### config.mk
export PLATFORM = asap7
export DESIGN_NAME = trap_sequencer
export DESIGN_NICKNAME = d
export VERILOG_FILES = /design/src/rtl/trap_sequencer_pkg.sv /design/src/rtl/irq_priority_encoder.sv /design/src/rtl/trap_sequencer.sv
export SDC_FILE = /design/constraint.sdc
export NUM_CORES = 1
export LEC_CHECK = 0
export BUFFER_PORTS_ARGS = -buffer_cell BUFx2_ASAP7_75t_R
export CORE_MARGIN = 1.5
export CORE_UTILIZATION = 51
export CORNER = WC
export DETAILED_ROUTE_END_ITERATION = 10
export GPL_ROUTABILITY_DRIVEN = 0
export PLACE_DENSITY = 0.83
export SETUP_SLACK_MARGIN = 30.0
export SKIP_CTS_REPAIR_TIMING = 1
export SYNTH_ARGS = -nofsm -noshare
export SYNTH_HDL_FRONTEND = slang
export SYNTH_SLANG_ARGS = --single-unit
### constraint.sdc
# times in ps, capacitances in fF
create_clock -name clk -period 560 [get_ports clk]
set_input_delay 84 -clock clk [delete_from_list [all_inputs] [get_ports clk]]
set_output_delay 84 -clock clk [all_outputs]
set_load 1 [all_outputs]
### src/rtl/trap_sequencer_pkg.sv
// Shared definitions for the trap sequencer: FSM states, interrupt bit map,
// privilege and flush encodings, and the interrupt takeability rule.
package csr_defs;

   typedef enum logic [1:0] {
      ST_IDLE     = 2'd0,
      ST_FLUSH    = 2'd1,
      ST_COMMIT   = 2'd2,
      ST_REDIRECT = 2'd3
   } state_e;

   localparam int IRQ_SSI = 1;
   localparam int IRQ_MSI = 3;
   localparam int IRQ_STI = 5;
   localparam int IRQ_MTI = 7;
   localparam int IRQ_SEI = 9;
   localparam int IRQ_MEI = 11;
   localparam int IRQ_NUM = 6;

   // Highest priority first
   localparam logic [3:0] IRQ_ORDER [IRQ_NUM] = '{
      4'(IRQ_MEI), 4'(IRQ_MSI), 4'(IRQ_MTI), 4'(IRQ_SEI), 4'(IRQ_SSI), 4'(IRQ_STI)
   };

   localparam logic [1:0] PRIV_U = 2'b00;
   localparam logic [1:0] PRIV_S = 2'b01;
   localparam logic [1:0] PRIV_M = 2'b11;

   localparam logic [1:0] FLUSH_NONE = 2'b00;
   localparam logic [1:0] FLUSH_ALL  = 2'b11;

   // Delegated interrupts can never preempt M-mode.
   function automatic logic irq_takeable(input logic deleg, input logic [1:0] priv,
                                         input logic mie, input logic sie);
      if (deleg)
         return (priv == PRIV_U) || ((priv == PRIV_S) && sie);
      else
         return (priv != PRIV_M) || mie;
   endfunction

endpackage

### src/rtl/irq_priority_encoder.sv
// Picks the highest-priority pending, enabled and takeable interrupt and
// reports its cause and whether it is handled in S-mode.
module irq_priority_encoder
   import csr_defs::*;
(
   input  logic [11:0] i_pending,
   input  logic [11:0] i_enable,
   input  logic [11:0] i_deleg,
   input  logic [1:0]  i_priv,
   input  logic        i_mie,
   input  logic        i_sie,
   output logic        o_valid,
   output logic [4:0]  o_cause,
   output logic        o_to_s
);

   logic [11:0] w_cand;

   assign w_cand = i_pending & i_enable;

   // Walk from lowest to highest priority so the last hit wins.
   always_comb begin
      o_valid = 1'b0;
      o_cause = 5'd0;
      o_to_s  = 1'b0;
      for (int k = IRQ_NUM - 1; k >= 0; k--) begin
         if (w_cand[IRQ_ORDER[k]] &&
             irq_takeable(i_deleg[IRQ_ORDER[k]], i_priv, i_mie, i_sie)) begin
            o_valid = 1'b1;
            o_cause = {1'b0, IRQ_ORDER[k]};
            o_to_s  = i_deleg[IRQ_ORDER[k]];
         end
      end
   end

endmodule

### src/rtl/trap_sequencer.sv
// WB-boundary trap/xRET arbiter: captures one winner, flushes, commits once to
// the CSR file, then stalls until fetch acknowledges the redirect.
module trap_sequencer
   import csr_defs::*;
#(
   parameter int FLUSH_CYCLES     = 2,
   parameter int REDIRECT_TIMEOUT = 15
) (
   input  logic        clk,
   input  logic        rst,
   input  logic        exc_valid,
   input  logic [4:0]  exc_cause,
   input  logic [31:0] exc_pc,
   input  logic [31:0] exc_tval,
   input  logic        xret_valid,
   input  logic        xret_is_mret,
   input  logic        inst_retire,
   input  logic [31:0] wb_pc,
   input  logic [11:0] irq_pending,
   input  logic [11:0] irq_enable,
   input  logic [11:0] mideleg,
   input  logic [15:0] medeleg,
   input  logic        mstatus_mie,
   input  logic        mstatus_sie,
   input  logic [1:0]  priv,
   input  logic        redirect_ack,
   output logic [1:0]  flush,
   output logic        stall,
   output logic        trap_take,
   output logic        trap_is_irq,
   output logic        trap_to_s,
   output logic [4:0]  trap_cause,
   output logic [31:0] trap_epc,
   output logic [31:0] trap_tval,
   output logic        xret_take,
   output logic        xret_mret,
   output logic        busy,
   output logic        timeout_err
);

   localparam logic [2:0] CNT_LOAD = 3'(FLUSH_CYCLES - 1);
   localparam logic [7:0] TMO_LAST = 8'(REDIRECT_TIMEOUT - 1);

   state_e      r_state, w_state_nxt;
   logic [2:0]  r_cnt;
   logic [7:0]  r_tmo;
   logic        r_is_xret, r_is_irq, r_to_s, r_mret, r_timeout_err;
   logic [4:0]  r_cause;
   logic [31:0] r_epc, r_tval;

   logic        w_irq_valid, w_irq_to_s, w_exc_to_s;
   logic [4:0]  w_irq_cause;
   logic        w_cap_exc, w_cap_xret, w_cap_irq, w_tmo_hit;

   irq_priority_encoder u_irq_enc (
      .i_pending (irq_pending),
      .i_enable  (irq_enable),
      .i_deleg   (mideleg),
      .i_priv    (priv),
      .i_mie     (mstatus_mie),
      .i_sie     (mstatus_sie),
      .o_valid   (w_irq_valid),
      .o_cause   (w_irq_cause),
      .o_to_s    (w_irq_to_s)
   );

   // Causes >= 16 have no medeleg bit and always trap to M.
   assign w_exc_to_s = !exc_cause[4] && medeleg[exc_cause[3:0]] && (priv != PRIV_M);

   always_ff @(posedge clk or negedge rst) begin
      if (!rst) r_state <= ST_IDLE;
      else      r_state <= w_state_nxt;
   end

   always_comb begin
      w_state_nxt = r_state;
      w_cap_exc   = 1'b0;
      w_cap_xret  = 1'b0;
      w_cap_irq   = 1'b0;
      w_tmo_hit   = 1'b0;
      flush       = FLUSH_NONE;
      stall       = 1'b1;
      busy        = 1'b1;
      trap_take   = 1'b0;
      xret_take   = 1'b0;
      case (r_state)
         ST_IDLE: begin
            stall = 1'b0;
            busy  = 1'b0;
            if (exc_valid) begin
               w_cap_exc   = 1'b1;
               w_state_nxt = ST_FLUSH;
            end else if (xret_valid) begin
               w_cap_xret  = 1'b1;
               w_state_nxt = ST_FLUSH;
            end else if (inst_retire && w_irq_valid) begin
               w_cap_irq   = 1'b1;
               w_state_nxt = ST_FLUSH;
            end
         end
         ST_FLUSH: begin
            flush = FLUSH_ALL;
            if (r_cnt == 3'd0) w_state_nxt = ST_COMMIT;
         end
         ST_COMMIT: begin
            trap_take   = !r_is_xret;
            xret_take   = r_is_xret;
            w_state_nxt = ST_REDIRECT;
         end
         ST_REDIRECT: begin
            if (redirect_ack) begin
               w_state_nxt = ST_IDLE;
            end else if (r_tmo == TMO_LAST) begin
               w_tmo_hit   = 1'b1;
               w_state_nxt = ST_IDLE;
            end
         end
         default: w_state_nxt = ST_IDLE;
      endcase
   end

   always_ff @(posedge clk or negedge rst) begin
      if (!rst) begin
         r_cnt         <= 3'd0;
         r_tmo         <= 8'd0;
         r_is_xret     <= 1'b0;
         r_is_irq      <= 1'b0;
         r_to_s        <= 1'b0;
         r_mret        <= 1'b0;
         r_timeout_err <= 1'b0;
         r_cause       <= 5'd0;
         r_epc         <= 32'd0;
         r_tval        <= 32'd0;
      end else begin
         if (r_state != ST_FLUSH)  r_cnt <= CNT_LOAD;
         else if (r_cnt != 3'd0)   r_cnt <= r_cnt - 3'd1;
         if (r_state != ST_REDIRECT) r_tmo <= 8'd0;
         else                        r_tmo <= r_tmo + 8'd1;
         if (w_tmo_hit) r_timeout_err <= 1'b1;
         if (w_cap_exc) begin
            r_is_xret <= 1'b0;
            r_is_irq  <= 1'b0;
            r_to_s    <= w_exc_to_s;
            r_cause   <= exc_cause;
            r_epc     <= exc_pc;
            r_tval    <= exc_tval;
         end
         if (w_cap_irq) begin
            r_is_xret <= 1'b0;
            r_is_irq  <= 1'b1;
            r_to_s    <= w_irq_to_s;
            r_cause   <= w_irq_cause;
            r_epc     <= wb_pc + 32'd4;
            r_tval    <= 32'd0;
         end
         if (w_cap_xret) begin
            r_is_xret <= 1'b1;
            r_mret    <= xret_is_mret;
         end
      end
   end

   assign trap_is_irq = r_is_irq;
   assign trap_to_s   = r_to_s;
   assign trap_cause  = r_cause;
   assign trap_epc    = r_epc;
   assign trap_tval   = r_tval;
   assign xret_mret   = r_mret;
   assign timeout_err = r_timeout_err;

endmodule

; Yosys cells after proc, flatten, opt, wreduce, memory -nomap -nowiden
; Index checks and enable logic that the tools add are counted.
[word_totals]
ff_bits = 87
[op_classes]
n_addsub = 3
n_lt_le_gt_ge = 1
n_eq_ne = 11
n_mux = 64
n_bitwise = 1
n_reduce_logical = 22
[ops]
columns = operator, n
row1 = 2-to-1 mux 32 bit, 4
row2 = 2-to-1 mux 1 bit, 40
row3 = adder 32 x 3 -> 32 bit (second input constant), 1
row4 = 2-to-1 mux 4 bit, 4
row5 = 2-to-1 mux 2 bit, 7
row6 = bitwise AND 12 bit, 1
row7 = 2-to-1 mux 3 bit, 4
row8 = logical AND 1 bit, 10
row9 = 2-to-1 mux 5 bit, 2
row10 = adder 8 x 1 -> 8 bit (second input constant), 1
row11 = == test 8 x 4 -> 1 bit (second input constant), 1
row12 = 2-to-1 mux 8 bit, 1
row13 = case mux 2 bit (4 select lines), 1
row14 = inequality test 2 bit (second input constant), 3
row15 = nonzero test 3 bit, 2
row16 = less-than comparator 4 x 5 -> 1 bit (second input constant), 1
row17 = binary-select mux 1 bit (select 4 bit), 1
row18 = == test 2 x 1 -> 1 bit (second input constant), 2
row19 = == test 2 bit (second input constant), 2
row20 = zero test 2 bit, 2
row21 = inequality test 4 bit (second input constant), 1
row22 = nonzero test 2 bit, 2
row23 = zero test 3 bit, 1
row24 = inequality test 3 bit (second input constant), 1
row25 = 5 further kinds, 7

; Depth between registers and ports, before layout
; Gate-level depths: netlist of the first run.
[depth]
word_depth = 18
depth_mapped = 9
ltp_nobuf = 7

; By module
; A second synthesis of the first run with hierarchy kept.
[unflattened]
cells_unflattened = 612
area_unflattened_um2 = 81.342
[by_module_without_submodules]
columns = module, instances, cells_each, area_each_um2, seq_area_each_um2
row1 = trap_sequencer, 1, 563, 76.545, 32.980
row2 = irq_priority_encoder, 1, 49, 4.797, 0.000

; Least setup slack after synthesis of the first run
; No wires, ideal clock.
[synth_timing]
path_type = input to register
startpoint = in wb_pc[6]
endpoint = reg r_epc[30] (netlist: trap_epc[30])
t_arrival_ps = 446.9
slack_ps = 76.4
cell_stages = 7
path_buffers = 0
path_cell_list = AND5x2 AND5x2 AND4x2 AND3x4 AND3x1 XNOR2x2 AOI21x1
[synth_via]
elab_chain_cells = 2
[synth_lines]
columns = element, line_no
row1 = start: declaration, trap_sequencer.sv:18  ; input logic [31:0] wb_pc,
row2 = adder 32 x 3 -> 32 bit, trap_sequencer.sv:153  ; r_epc <= wb_pc + 32'd4;
row3 = 2-to-1 mux 32 bit, trap_sequencer.sv:148  ; if (w_cap_irq) begin
row4 = end signal: assignment, trap_sequencer.sv:145  ; r_epc <= exc_pc;
row5 = end signal: assignment, trap_sequencer.sv:153
row6 = end: declaration, trap_sequencer.sv:49  ; logic [31:0] r_epc, r_tval;
; No other way between the ends.
; A chain may end at the register's enable or synchronous reset.

; Worst setup path in the final report of the first run
[layout_timing]
startpoint = reg r_state[1]
endpoint = reg r_epc[11] (netlist: trap_epc[11])
[layout_via]
elab_chain_cells = 3
word_cells_on_any_way = 5
[layout_lines]
columns = element, line_no
row1 = start: declaration, trap_sequencer.sv:44  ; state_e r_state, w_state_nxt;
row2 = start signal: assignment, trap_sequencer.sv:72  ; else r_state <= w_state_nxt;
row3 = zero test 2 bit (*), trap_sequencer.sv:86  ; case (r_state)
row4 = 2-to-1 mux 1 bit, trap_sequencer.sv:86
row5 = 2-to-1 mux 32 bit or nonzero test 2 bit (tied branches), --
; Mark *: on every way between the ends. The rest lies on a longest branch, timed or not.

==> results of run 1 <==
==> metrics by stage <==
stage	utilization	worst slack [ps]	instances	hold WS, ps	area, sq um
5_1_grt	0.665	53.7	960	9.89	99.8
3_5_place_dp	0.654	23.7	944	82.3	98.2
4_1_cts	0.665	71.9	960	14.5	99.8
3_3_place_gp	0.654	27.8	944	80.4	98.2
6_report	0.665	69.7	960	17.9	99.8
2_1_floorplan	-	76.4	679	55.8	82.5
==> power groups by stage <==
stage / Combinational [mW] / Clock (mW) / Sequential (mW)
6_report: 0.366 / 0.0842 / 0.265
5_1_grt: 0.387 / 0.0907 / 0.269
4_1_cts: 0.370 / 0.0859 / 0.265
3_5_place_dp: 0.368 / 0 / 0.269
3_3_place_gp: 0.365 / 0 / 0.268
2_1_floorplan: 0.290 / 0 / 0.265
==> state kept, by name, indices dropped and copies added (netlist names) <==
name,cells
trap_tval,32
r_is_xret,1
r_tmo,8
trap_epc,32
trap_to_s,1
r_cnt,3
xret_mret,1
r_state,2
timeout_err,1
trap_cause,5
trap_is_irq,1
==> synthesized netlist by cell type, types with 3 or more instances <==
| library cell | count | area share |
|---|---|---|
| NOR2x1_ASAP7_75t_R | 11 | 0.012 |
| XNOR2x2_ASAP7_75t_R | 21 | 0.043 |
| AO32x1_ASAP7_75t_R | 10 | 0.015 |
| INVx1_ASAP7_75t_R | 100 | 0.056 |
| AND2x2_ASAP7_75t_R | 17 | 0.019 |
| BUFx3_ASAP7_75t_R | 5 | 0.0056 |
| DFFASRHQNx1_ASAP7_75t_R | 87 | 0.42 |
| AO221x1_ASAP7_75t_R | 3 | 0.0056 |
| AND3x1_ASAP7_75t_R | 27 | 0.030 |
| BUFx2_ASAP7_75t_R | 56 | 0.052 |
| OR3x1_ASAP7_75t_R | 9 | 0.010 |
| AO21x1_ASAP7_75t_R | 30 | 0.033 |
| OA211x2_ASAP7_75t_R | 69 | 0.10 |
| AND4x1_ASAP7_75t_R | 6 | 0.0078 |
| AOI21x1_ASAP7_75t_R | 24 | 0.036 |
| NAND2x1_ASAP7_75t_R | 39 | 0.043 |
| OA21x2_ASAP7_75t_R | 7 | 0.0091 |
| XOR2x2_ASAP7_75t_R | 6 | 0.012 |
| OR2x2_ASAP7_75t_R | 42 | 0.047 |
==> metal layers <==
layer,GRT usage,wire (um),up-vias
M7,0,0,-
M6,0,0,0
M5,0.0627,183,2
M4,0.0459,253,134
M3,0.159,796,507
M2,0.201,651,3254
M1,-,-,2401
==> worst register-to-register path, stage by stage (launching register included) <==
cell and delay [ps]:
DFFASRHQNx1_ASAP7_75t_R 106, NAND2x2_ASAP7_75t_R 31, INVx2_ASAP7_75t_R 33, AND3x1_ASAP7_75t_R 55, NAND2x1_ASAP7_75t_R 32, AO21x2_ASAP7_75t_R 50, BUFx3_ASAP7_75t_R 51, OA211x2_ASAP7_75t_R 82
AOI21x1_ASAP7_75t_R 22
==> logic make-up (layout without fill, tap and decap cells) <==
| logic type | Yosys count | count (layout) | synth area share |
|---|---|---|---|
| AND/OR/NAND/NOR | 162 | 162 | 0.192 |
| buffers and inverters | 162 | 353 | 0.114 |
| AO/OA/AOI/OAI | 153 | 153 | 0.218 |
| flip-flops | 87 | 87 | 0.419 |
| XOR/XNOR | 28 | 28 | 0.0572 |
| other | 1 | 87 | 0.000555 |
==> layout make-up <==
| type | count | area [sq um] | area share |
|---|---|---|---|
| multi-input cells | 343 | 36.8 | 0.369 |
| tie cells | 87 | 3.81 | 0.0381 |
| flip-flops and latches | 87 | 33.0 | 0.330 |
| well taps | 90 | 2.62 | 0.0263 |
| repair buffers | 236 | 17.6 | 0.176 |
| clock inverters | 6 | 0.525 | 0.00526 |
| inverters | 101 | 4.43 | 0.0444 |
| clock buffers | 10 | 1.12 | 0.0112 |
==> layout by cell type (no fill, tap or decap), drive strengths merged <==
master,count
AND3,28
OA21,7
OR4,1
AO33,1
AND2,17
AND4,7
OAI22,2
DFFASRHQN,87
AO221,3
OR2,42
AO32,10
NOR3,1
NOR2,11
OR5,1
OA22,2
BUF,246
XOR2,6
OA211,69
AO21,31
AOI211,1
AOI21,24
INV,107
OAI21,2
NAND3,1
XNOR2,22
TIEHI,87
OR3,9
AND5,4
NAND2,40
AOI22,1
==> final timing paths <==
| check | slack [ps] | startpoint | depth (start not counted) | to |
|---|---|---|---|---|
| setup reg to reg | 70 | r_state[1] | 8 | trap_epc[11] |
| min in group asynchronous | 31 | rst | 1 | trap_tval[18] |
| hold / removal | 18 | redirect_ack | 3 | timeout_err |
| setup / recovery | 70 | r_state[1] | 8 | trap_epc[11] |
| hold reg to reg | 82 | timeout_err | 1 | timeout_err |
| max in group asynchronous | 382 | rst | 2 | trap_epc[29] |
==> metrics.txt, run 1 <==
share of layout cells above drive strength 1 0.487; number of global-route vias before repair 5804; data arrival time of the worst path 555 ps; cells after synthesis 593; Max-slew headroom 0.142; outcome complete, no violations; net load switching power 240 uW; async set or reset register ratio after synthesis 1.00; mean number of vias per cell 6.56; slowest cell delay on critical path 106 ps; post-route ant nets 0; worst-path cell with the longest stage delay DFFASRHQNx1_ASAP7_75t_R; TritonCTS clock tree built; detailed placement HPWL 1.51 mm; number of iterations in the first detailed-routing pass 4; number of storage elements in the synthesis netlist 87; average size of a mapped cell 0.133 sq um; CP top delay family compound AO/OA/AOI/OAI gates; number of buffer and inverter instances along the worst setup path 2; Internal Pwr Total 474 uW; Avg WL per Cell 1.96 um; core outline area 150 sq um; Cell Pwr Density 7170 mW/mm^2; CP startpoint kind flop; largest net degree at the start of global routing 71; max-cap viol count 0; Cell Rows 45; Net Sw Frac 0.336; number of filler instances in the final layout 829; Mapped Area 78.8 sq um; register clock-pin slew on the reported worst setup and hold paths 40 ps; peak supply drop 2.13 mV; required time of the critical path 625 ps; number of failing hold endpoints at the final stage 0; width of the die 15.4 um; clock sink count 87; Clk pwr share 0.118; Peak Freq 2040 MHz; detailed-route DRC error count 0; antenna cells 0; first-iteration detailed-routing DRC count 208; number of nets in the finished design 1029; library cell used as clock root buffer BUFx4_ASAP7_75t_R; total global routing overflow 0; IO Count 243; kind of critical path flop to flop; starting density of the core 0.524; DR vias 6298; Critical Path, Cell by Cell NAND2x2, INVx2, AND3x1, NAND2x1, AO21x2, BUFx3, OA211x2, AOI21x1; period utilisation layout 0.876; worst-skew pair later-pin latency 95 ps; overall global routing resource usage 0.0939; clock buffer depth 2; Die H 15.4 um; sequential cell area fraction in the yosys report 0.419; total number of H-tree levels 3; Worst Hold Class input port to flop; static leakage power 935 nW; pins over their slew limit 0; global-route wire length before repair 2.91 mm; count of distinct cell types in the synthesized netlist 38; area added between synthesis and finish 26.7%; time the final worst path needs with I/O delays and setup 490 ps; sequential cell fraction of total power 0.370; number of buffers added by the clock tree synthesis step 9; overall routed net length 1.89 mm; die area 238 sq um; yosys warns 1; worst clock skew 6.90 ps; critical path endpoint category flop; largest fanout on the critical path 23; overall power 716 uW; unrepaired setup endpoints after global routing no; Comb pwr share 0.512; most used flip-flop cell after synthesis DFFASRHQNx1_ASAP7_75t_R; number of port buffers 224; final-report setup violation count 0; setup total negative slack 0 ps; pin slew with the least headroom to its limit 275 ps
Power figures use the tool's default switching activity.
==> run 2, diff against run 1 <==
--- a/config.mk
+++ b/config.mk
@@ -9,6 +9,7 @@
 export CORE_MARGIN = 1.5
 export CORE_UTILIZATION = 51
 export CORNER = WC
+export CTS_BUF_LIST = BUFx8_ASAP7_75t_R BUFx16f_ASAP7_75t_R
 export DETAILED_ROUTE_END_ITERATION = 10
 export GPL_ROUTABILITY_DRIVEN = 0
 export PLACE_DENSITY = 0.83
==> metrics.txt, run 2 (synthesis gave the netlist of run 1 again) <==
number of buffers added by the clock tree synthesis step 9; Die H 15.4 um; kind of critical path flop to flop; flop2flop setup slack 72 ps; endpoint of the worst hold path timeout_err; static leakage power 947 nW; CP startpoint kind flop; width of the die 15.4 um; R2R depth 8; clock buffer depth 2; first-iteration detailed-routing DRC count 209; Worst Hold Class input port to flop; TritonCTS clock tree built; data arrival time of the worst path 534 ps; starting density of the core 0.524; number of failing hold endpoints at the final stage 0; Cell Pwr Density 7300 mW/mm^2; worst-path cell with the longest stage delay DFFASRHQNx1_ASAP7_75t_R; endpoint of the lowest-slack register-to-register path trap_epc[11]; number of port buffers 224; worst clock skew 5.36 ps; largest net degree at the start of global routing 71; commonest cells after routing, fill and taps aside 227 x BUFx2_ASAP7_75t_R, 100 x INVx1_ASAP7_75t_R, 87 x DFFASRHQNx1_ASAP7_75t_R, 87 x TIEHIx1_ASAP7_75t_R, 69 x OA211x2_ASAP7_75t_R; global-route wire length before repair 2.92 mm; outcome complete, no violations; final-report setup violation count 0; required time of the critical path 606 ps; critical path endpoint category flop; largest fanout on the critical path 23; launch instance of the worst min-delay path redirect_ack; number of buffer and inverter instances along the worst setup path 2; library cell used as clock root buffer BUFx8_ASAP7_75t_R; worst hold path stage count 3; post-route ant nets 0; die area 238 sq um; antenna cells 0; Util after Layout 0.668; Avg WL per Cell 1.97 um; Max-slew headroom 0.191; fin worst setup slack 71.9 ps; Peak Freq 2050 MHz; slowest cell delay on critical path 101 ps; unrepaired setup endpoints after global routing no; pin slew with the least headroom to its limit 259 ps; pins over their slew limit 0; worst setup slack after placement 23.7 ps; overall routed net length 1.89 mm; setup total negative slack 0 ps; area of all placed cells without fillers 100 sq um; share of layout cells above drive strength 1 0.487; peak supply drop 2.05 mV; Post-Place Cell Area 98.2 sq um; Critical Path, Cell by Cell NAND2x2, INVx2, AND3x1, NAND2x1, AO21x2, BUFx3, OA211x2, AOI21x1; number of global-route vias before repair 5807; number of nets in the finished design 1029; Cell Rows 45; detailed-route DRC error count 0; time the final worst path needs with I/O delays and setup 488 ps; detailed placement HPWL 1.51 mm; leading cell type in the layout, fill and taps excluded BUFx2_ASAP7_75t_R; CP top delay family compound AO/OA/AOI/OAI gates; worst-skew pair later-pin latency 78 ps; period utilisation layout 0.872; number of iterations in the first detailed-routing pass 4; reg-to-reg startpoint r_state[1]; register clock-pin slew on the reported worst setup and hold paths 26 ps; IO Count 243; DR vias 6262; number of filler instances in the final layout 822; mean number of vias per cell 6.52; clock sink count 87; area added between synthesis and finish 27.4%; overall power 733 uW; core outline area 150 sq um; total number of H-tree levels 3; total global routing overflow 0; max-cap viol count 0; overall global routing resource usage 0.0942
run 2: worst max-delay path by stage:
| stage | endpoint | from | slack, ps | cells after the start |
|---|---|---|---|---|
| final | trap_epc[11] | r_state[1] | 72 | 8 |
| after global routing | trap_epc[14] | r_state[1] | 57 | 8 |
| after CTS | trap_epc[11] | r_state[1] | 76 | 8 |
| after detailed placement | trap_epc[11] | priv[1] | 24 | 9 |
| after global placement | trap_epc[11] | priv[1] | 28 | 9 |
| after floorplan | trap_epc[30] | wb_pc[6] | 76 | 7 |
run 2: cell type report:
type	instances	area, sq um	area share
Multi-Input combinational cell	343	36.8	0.367
Sequential cell	87	33.0	0.329
Timing Repair Buffer	236	17.6	0.175
Inverter	101	4.43	0.0442
Tie cell	87	3.81	0.0379
Tap cell	90	2.62	0.0262
Clock buffer	9	1.57	0.0157
Clock inverter	7	0.583	0.00581
run 2: stage by stage:
stage	hold WS, ps	instances
floorplan	55.8	679
global placement	80.4	944
detailed placement	82.3	944
CTS	37.4	960
global route	35.4	960
finish	39.3	960
run 2: worst reg2reg max path, stage delays in order, from the launching register on:
cell	delay [ps]
DFFASRHQNx1_ASAP7_75t_R	101
NAND2x2_ASAP7_75t_R	31
INVx2_ASAP7_75t_R	34
AND3x1_ASAP7_75t_R	55
NAND2x1_ASAP7_75t_R	32
AO21x2_ASAP7_75t_R	50
BUFx3_ASAP7_75t_R	52
OA211x2_ASAP7_75t_R	81
AOI21x1_ASAP7_75t_R	22
run 2: power by group:
group	switching, mW	internal, mW	leakage (nW)	total [mW]
Clock	0.0527	0.0475	38.9	0.100
Combinational	0.162	0.204	699	0.367
Sequential	0.0276	0.238	209	0.266
run 2: per-layer routing:
layer  global-route usage  vias up  routed length [um]
M5                 0.0627        2                 183
M1                      -     2401                   -
M6                      0        0                   0
M4                 0.0459      131                 249
M7                      0        -                   0
M2                  0.201     3247                 657
M3                  0.160      481                 802
==> run 3, diff against run 2 <==
--- a/config.mk
+++ b/config.mk
@@ -7,12 +7,13 @@
 export LEC_CHECK = 0
 export BUFFER_PORTS_ARGS = -buffer_cell BUFx2_ASAP7_75t_R
 export CORE_MARGIN = 1.5
-export CORE_UTILIZATION = 51
+export CORE_UTILIZATION = 55
 export CORNER = WC
 export CTS_BUF_LIST = BUFx8_ASAP7_75t_R BUFx16f_ASAP7_75t_R
 export DETAILED_ROUTE_END_ITERATION = 10
 export GPL_ROUTABILITY_DRIVEN = 0
-export PLACE_DENSITY = 0.83
+export PLACE_DENSITY = 0.88
+export REMOVE_ABC_BUFFERS = 1
 export SETUP_SLACK_MARGIN = 30.0
 export SKIP_CTS_REPAIR_TIMING = 1
 export SYNTH_ARGS = -nofsm -noshare
==> constraint.sdc (replaced) <==
# times in ps, capacitances in fF
create_clock -name clk -period 595 [get_ports clk]
set_input_delay 89.25 -clock clk [delete_from_list [all_inputs] [get_ports clk]]
set_output_delay 89.25 -clock clk [all_outputs]
set_load 1 [all_outputs]
==> metrics.txt, run 3 (synthesis gave the netlist of run 1 again) <==
die area 224 sq um; Cell Pwr Density 6920 mW/mm^2; detailed placement HPWL 1.56 mm; Peak Freq 1870 MHz; starting density of the core 0.569; number of iterations in the first detailed-routing pass 3; fin worst setup slack 60.9 ps; number of failing hold endpoints at the final stage 0; clock sink count 87; post-route ant nets 0; worst setup slack after placement 48.4 ps; library cell used as clock root buffer BUFx8_ASAP7_75t_R; worst setup path endpoint trap_tval[2]; outcome complete, no violations; register cell area after layout 33.0 sq um; total number of H-tree levels 3; TritonCTS clock tree built; number of global-route vias before repair 5911; DR vias 6335; global-route wire length before repair 3.04 mm; detailed-route DRC error count 0; pin slew with the least headroom to its limit 280 ps; core outline area 139 sq um; required time of the critical path 642 ps; data arrival time of the worst path 581 ps; Cell Rows 43; M3 WL post-DR 837 um; flop2flop setup slack 61 ps; mean number of vias per cell 6.63; clock buffer depth 2; width of the die 15.0 um; area added between synthesis and finish 27.4%; uppermost layer routed M5; pins over their slew limit 0; critical path endpoint category flop; total global routing overflow 0; Die H 15.0 um; overall global routing resource usage 0.103; register clock-pin slew on the reported worst setup and hold paths 27 ps; largest net degree at the start of global routing 77; first-iteration detailed-routing DRC count 141; endpoint of the lowest-slack register-to-register path trap_tval[2]; largest fanout on the critical path 24; share of layout cells above drive strength 1 0.487; setup total negative slack 0 ps; overall power 695 uW; antenna cells 0; time the final worst path needs with I/O delays and setup 534 ps; Util after Layout 0.724; minimum hold slack 41.3 ps; Avg WL per Cell 2.02 um; final-report setup violation count 0; number of buffers added by the clock tree synthesis step 9; R2R depth 7; kind of critical path flop to flop; number of nets in the finished design 1028; overall routed net length 1.93 mm; period utilisation layout 0.898; Crit. Startpoint r_state[1]; number of filler instances in the final layout 673; area used by multi-input combinational logic 36.8 sq um; Placed Instances 939; worst-skew pair later-pin latency 77 ps; Post-Place Cell Area 97.9 sq um; leading cell type in the layout, fill and taps excluded BUFx2_ASAP7_75t_R; worst clock skew 4.69 ps; non-filler cells in the finished layout 955; IO Count 243; unrepaired setup endpoints after global routing no; Worst Hold Class input port to flop; routed wl M4 324 um; reg-to-reg startpoint r_state[1]; max-cap viol count 0; peak supply drop 3.21 mV; area of all placed cells without fillers 100 sq um; static leakage power 942 nW; Max-slew headroom 0.124; CP startpoint kind flop; commonest cells after routing, fill and taps aside 230 x BUFx2_ASAP7_75t_R, 100 x INVx1_ASAP7_75t_R, 87 x DFFASRHQNx1_ASAP7_75t_R, 87 x TIEHIx1_ASAP7_75t_R, 69 x OA211x2_ASAP7_75t_R; routed length on M2 661 um; number of port buffers 224
-- run 3: cell types whose count changed in the layout (fill, tap and decap cells not counted) --
cell                      previous run  this run
INVx2_ASAP7_75t_R                    2         1
CKINVDCx5p33_ASAP7_75t_R             0         1
INVx5_ASAP7_75t_R                    1         2
INVx4_ASAP7_75t_R                    1         2
BUFx5_ASAP7_75t_R                    3         1
BUFx2_ASAP7_75t_R                  227       230
BUFx3_ASAP7_75t_R                    3         1
INVx3_ASAP7_75t_R                    3         1
-- run 3: worst max-delay path, stage by stage (launching register included) --
cell and delay [ps]:
DFFASRHQNx1_ASAP7_75t_R 135, NAND2x2_ASAP7_75t_R 49, INVx2_ASAP7_75t_R 34, AND3x1_ASAP7_75t_R 42
NAND2x1_ASAP7_75t_R 35, AO21x2_ASAP7_75t_R 65, BUFx2_ASAP7_75t_R 84, OA211x2_ASAP7_75t_R 54
-- run 3: area by class of cell --
cell class | instances | share of cell area
Clock buffer | 9 | 0.0157
Clock inverter | 7 | 0.00886
Inverter | 101 | 0.0442
Multi-Input combinational cell | 343 | 0.367
Sequential cell | 87 | 0.329
Tap cell | 86 | 0.0250
Tie cell | 87 | 0.0379
Timing Repair Buffer | 235 | 0.173
-- run 3: where the power goes --
group / leakage (nW) / total [mW] / internal, mW / switching [mW]
combinational: 692 / 0.346 / 0.192 / 0.153
clock: 41.1 / 0.0983 / 0.0459 / 0.0523
sequential: 209 / 0.251 / 0.224 / 0.0265
-- run 3: per-layer routing --
layer,vias to the layer above,global-route usage
M1,2399,-
M2,3304,0.228
M3,534,0.186
M4,98,0.0578
M5,0,0.0355
M6,0,0
M7,-,0
-- run 3: worst min path at each step --
| stage | from | endpoint | cells past startpoint |
|---|---|---|---|
| 2_1_floorplan | rst | r_cnt[0] | 0 |
| 3_3_place_gp | timeout_err | timeout_err | 1 |
| 3_5_place_dp | timeout_err | timeout_err | 1 |
| 4_1_cts | redirect_ack | timeout_err | 3 |
| 5_1_grt | redirect_ack | timeout_err | 3 |
| 6_report | redirect_ack | timeout_err | 3 |
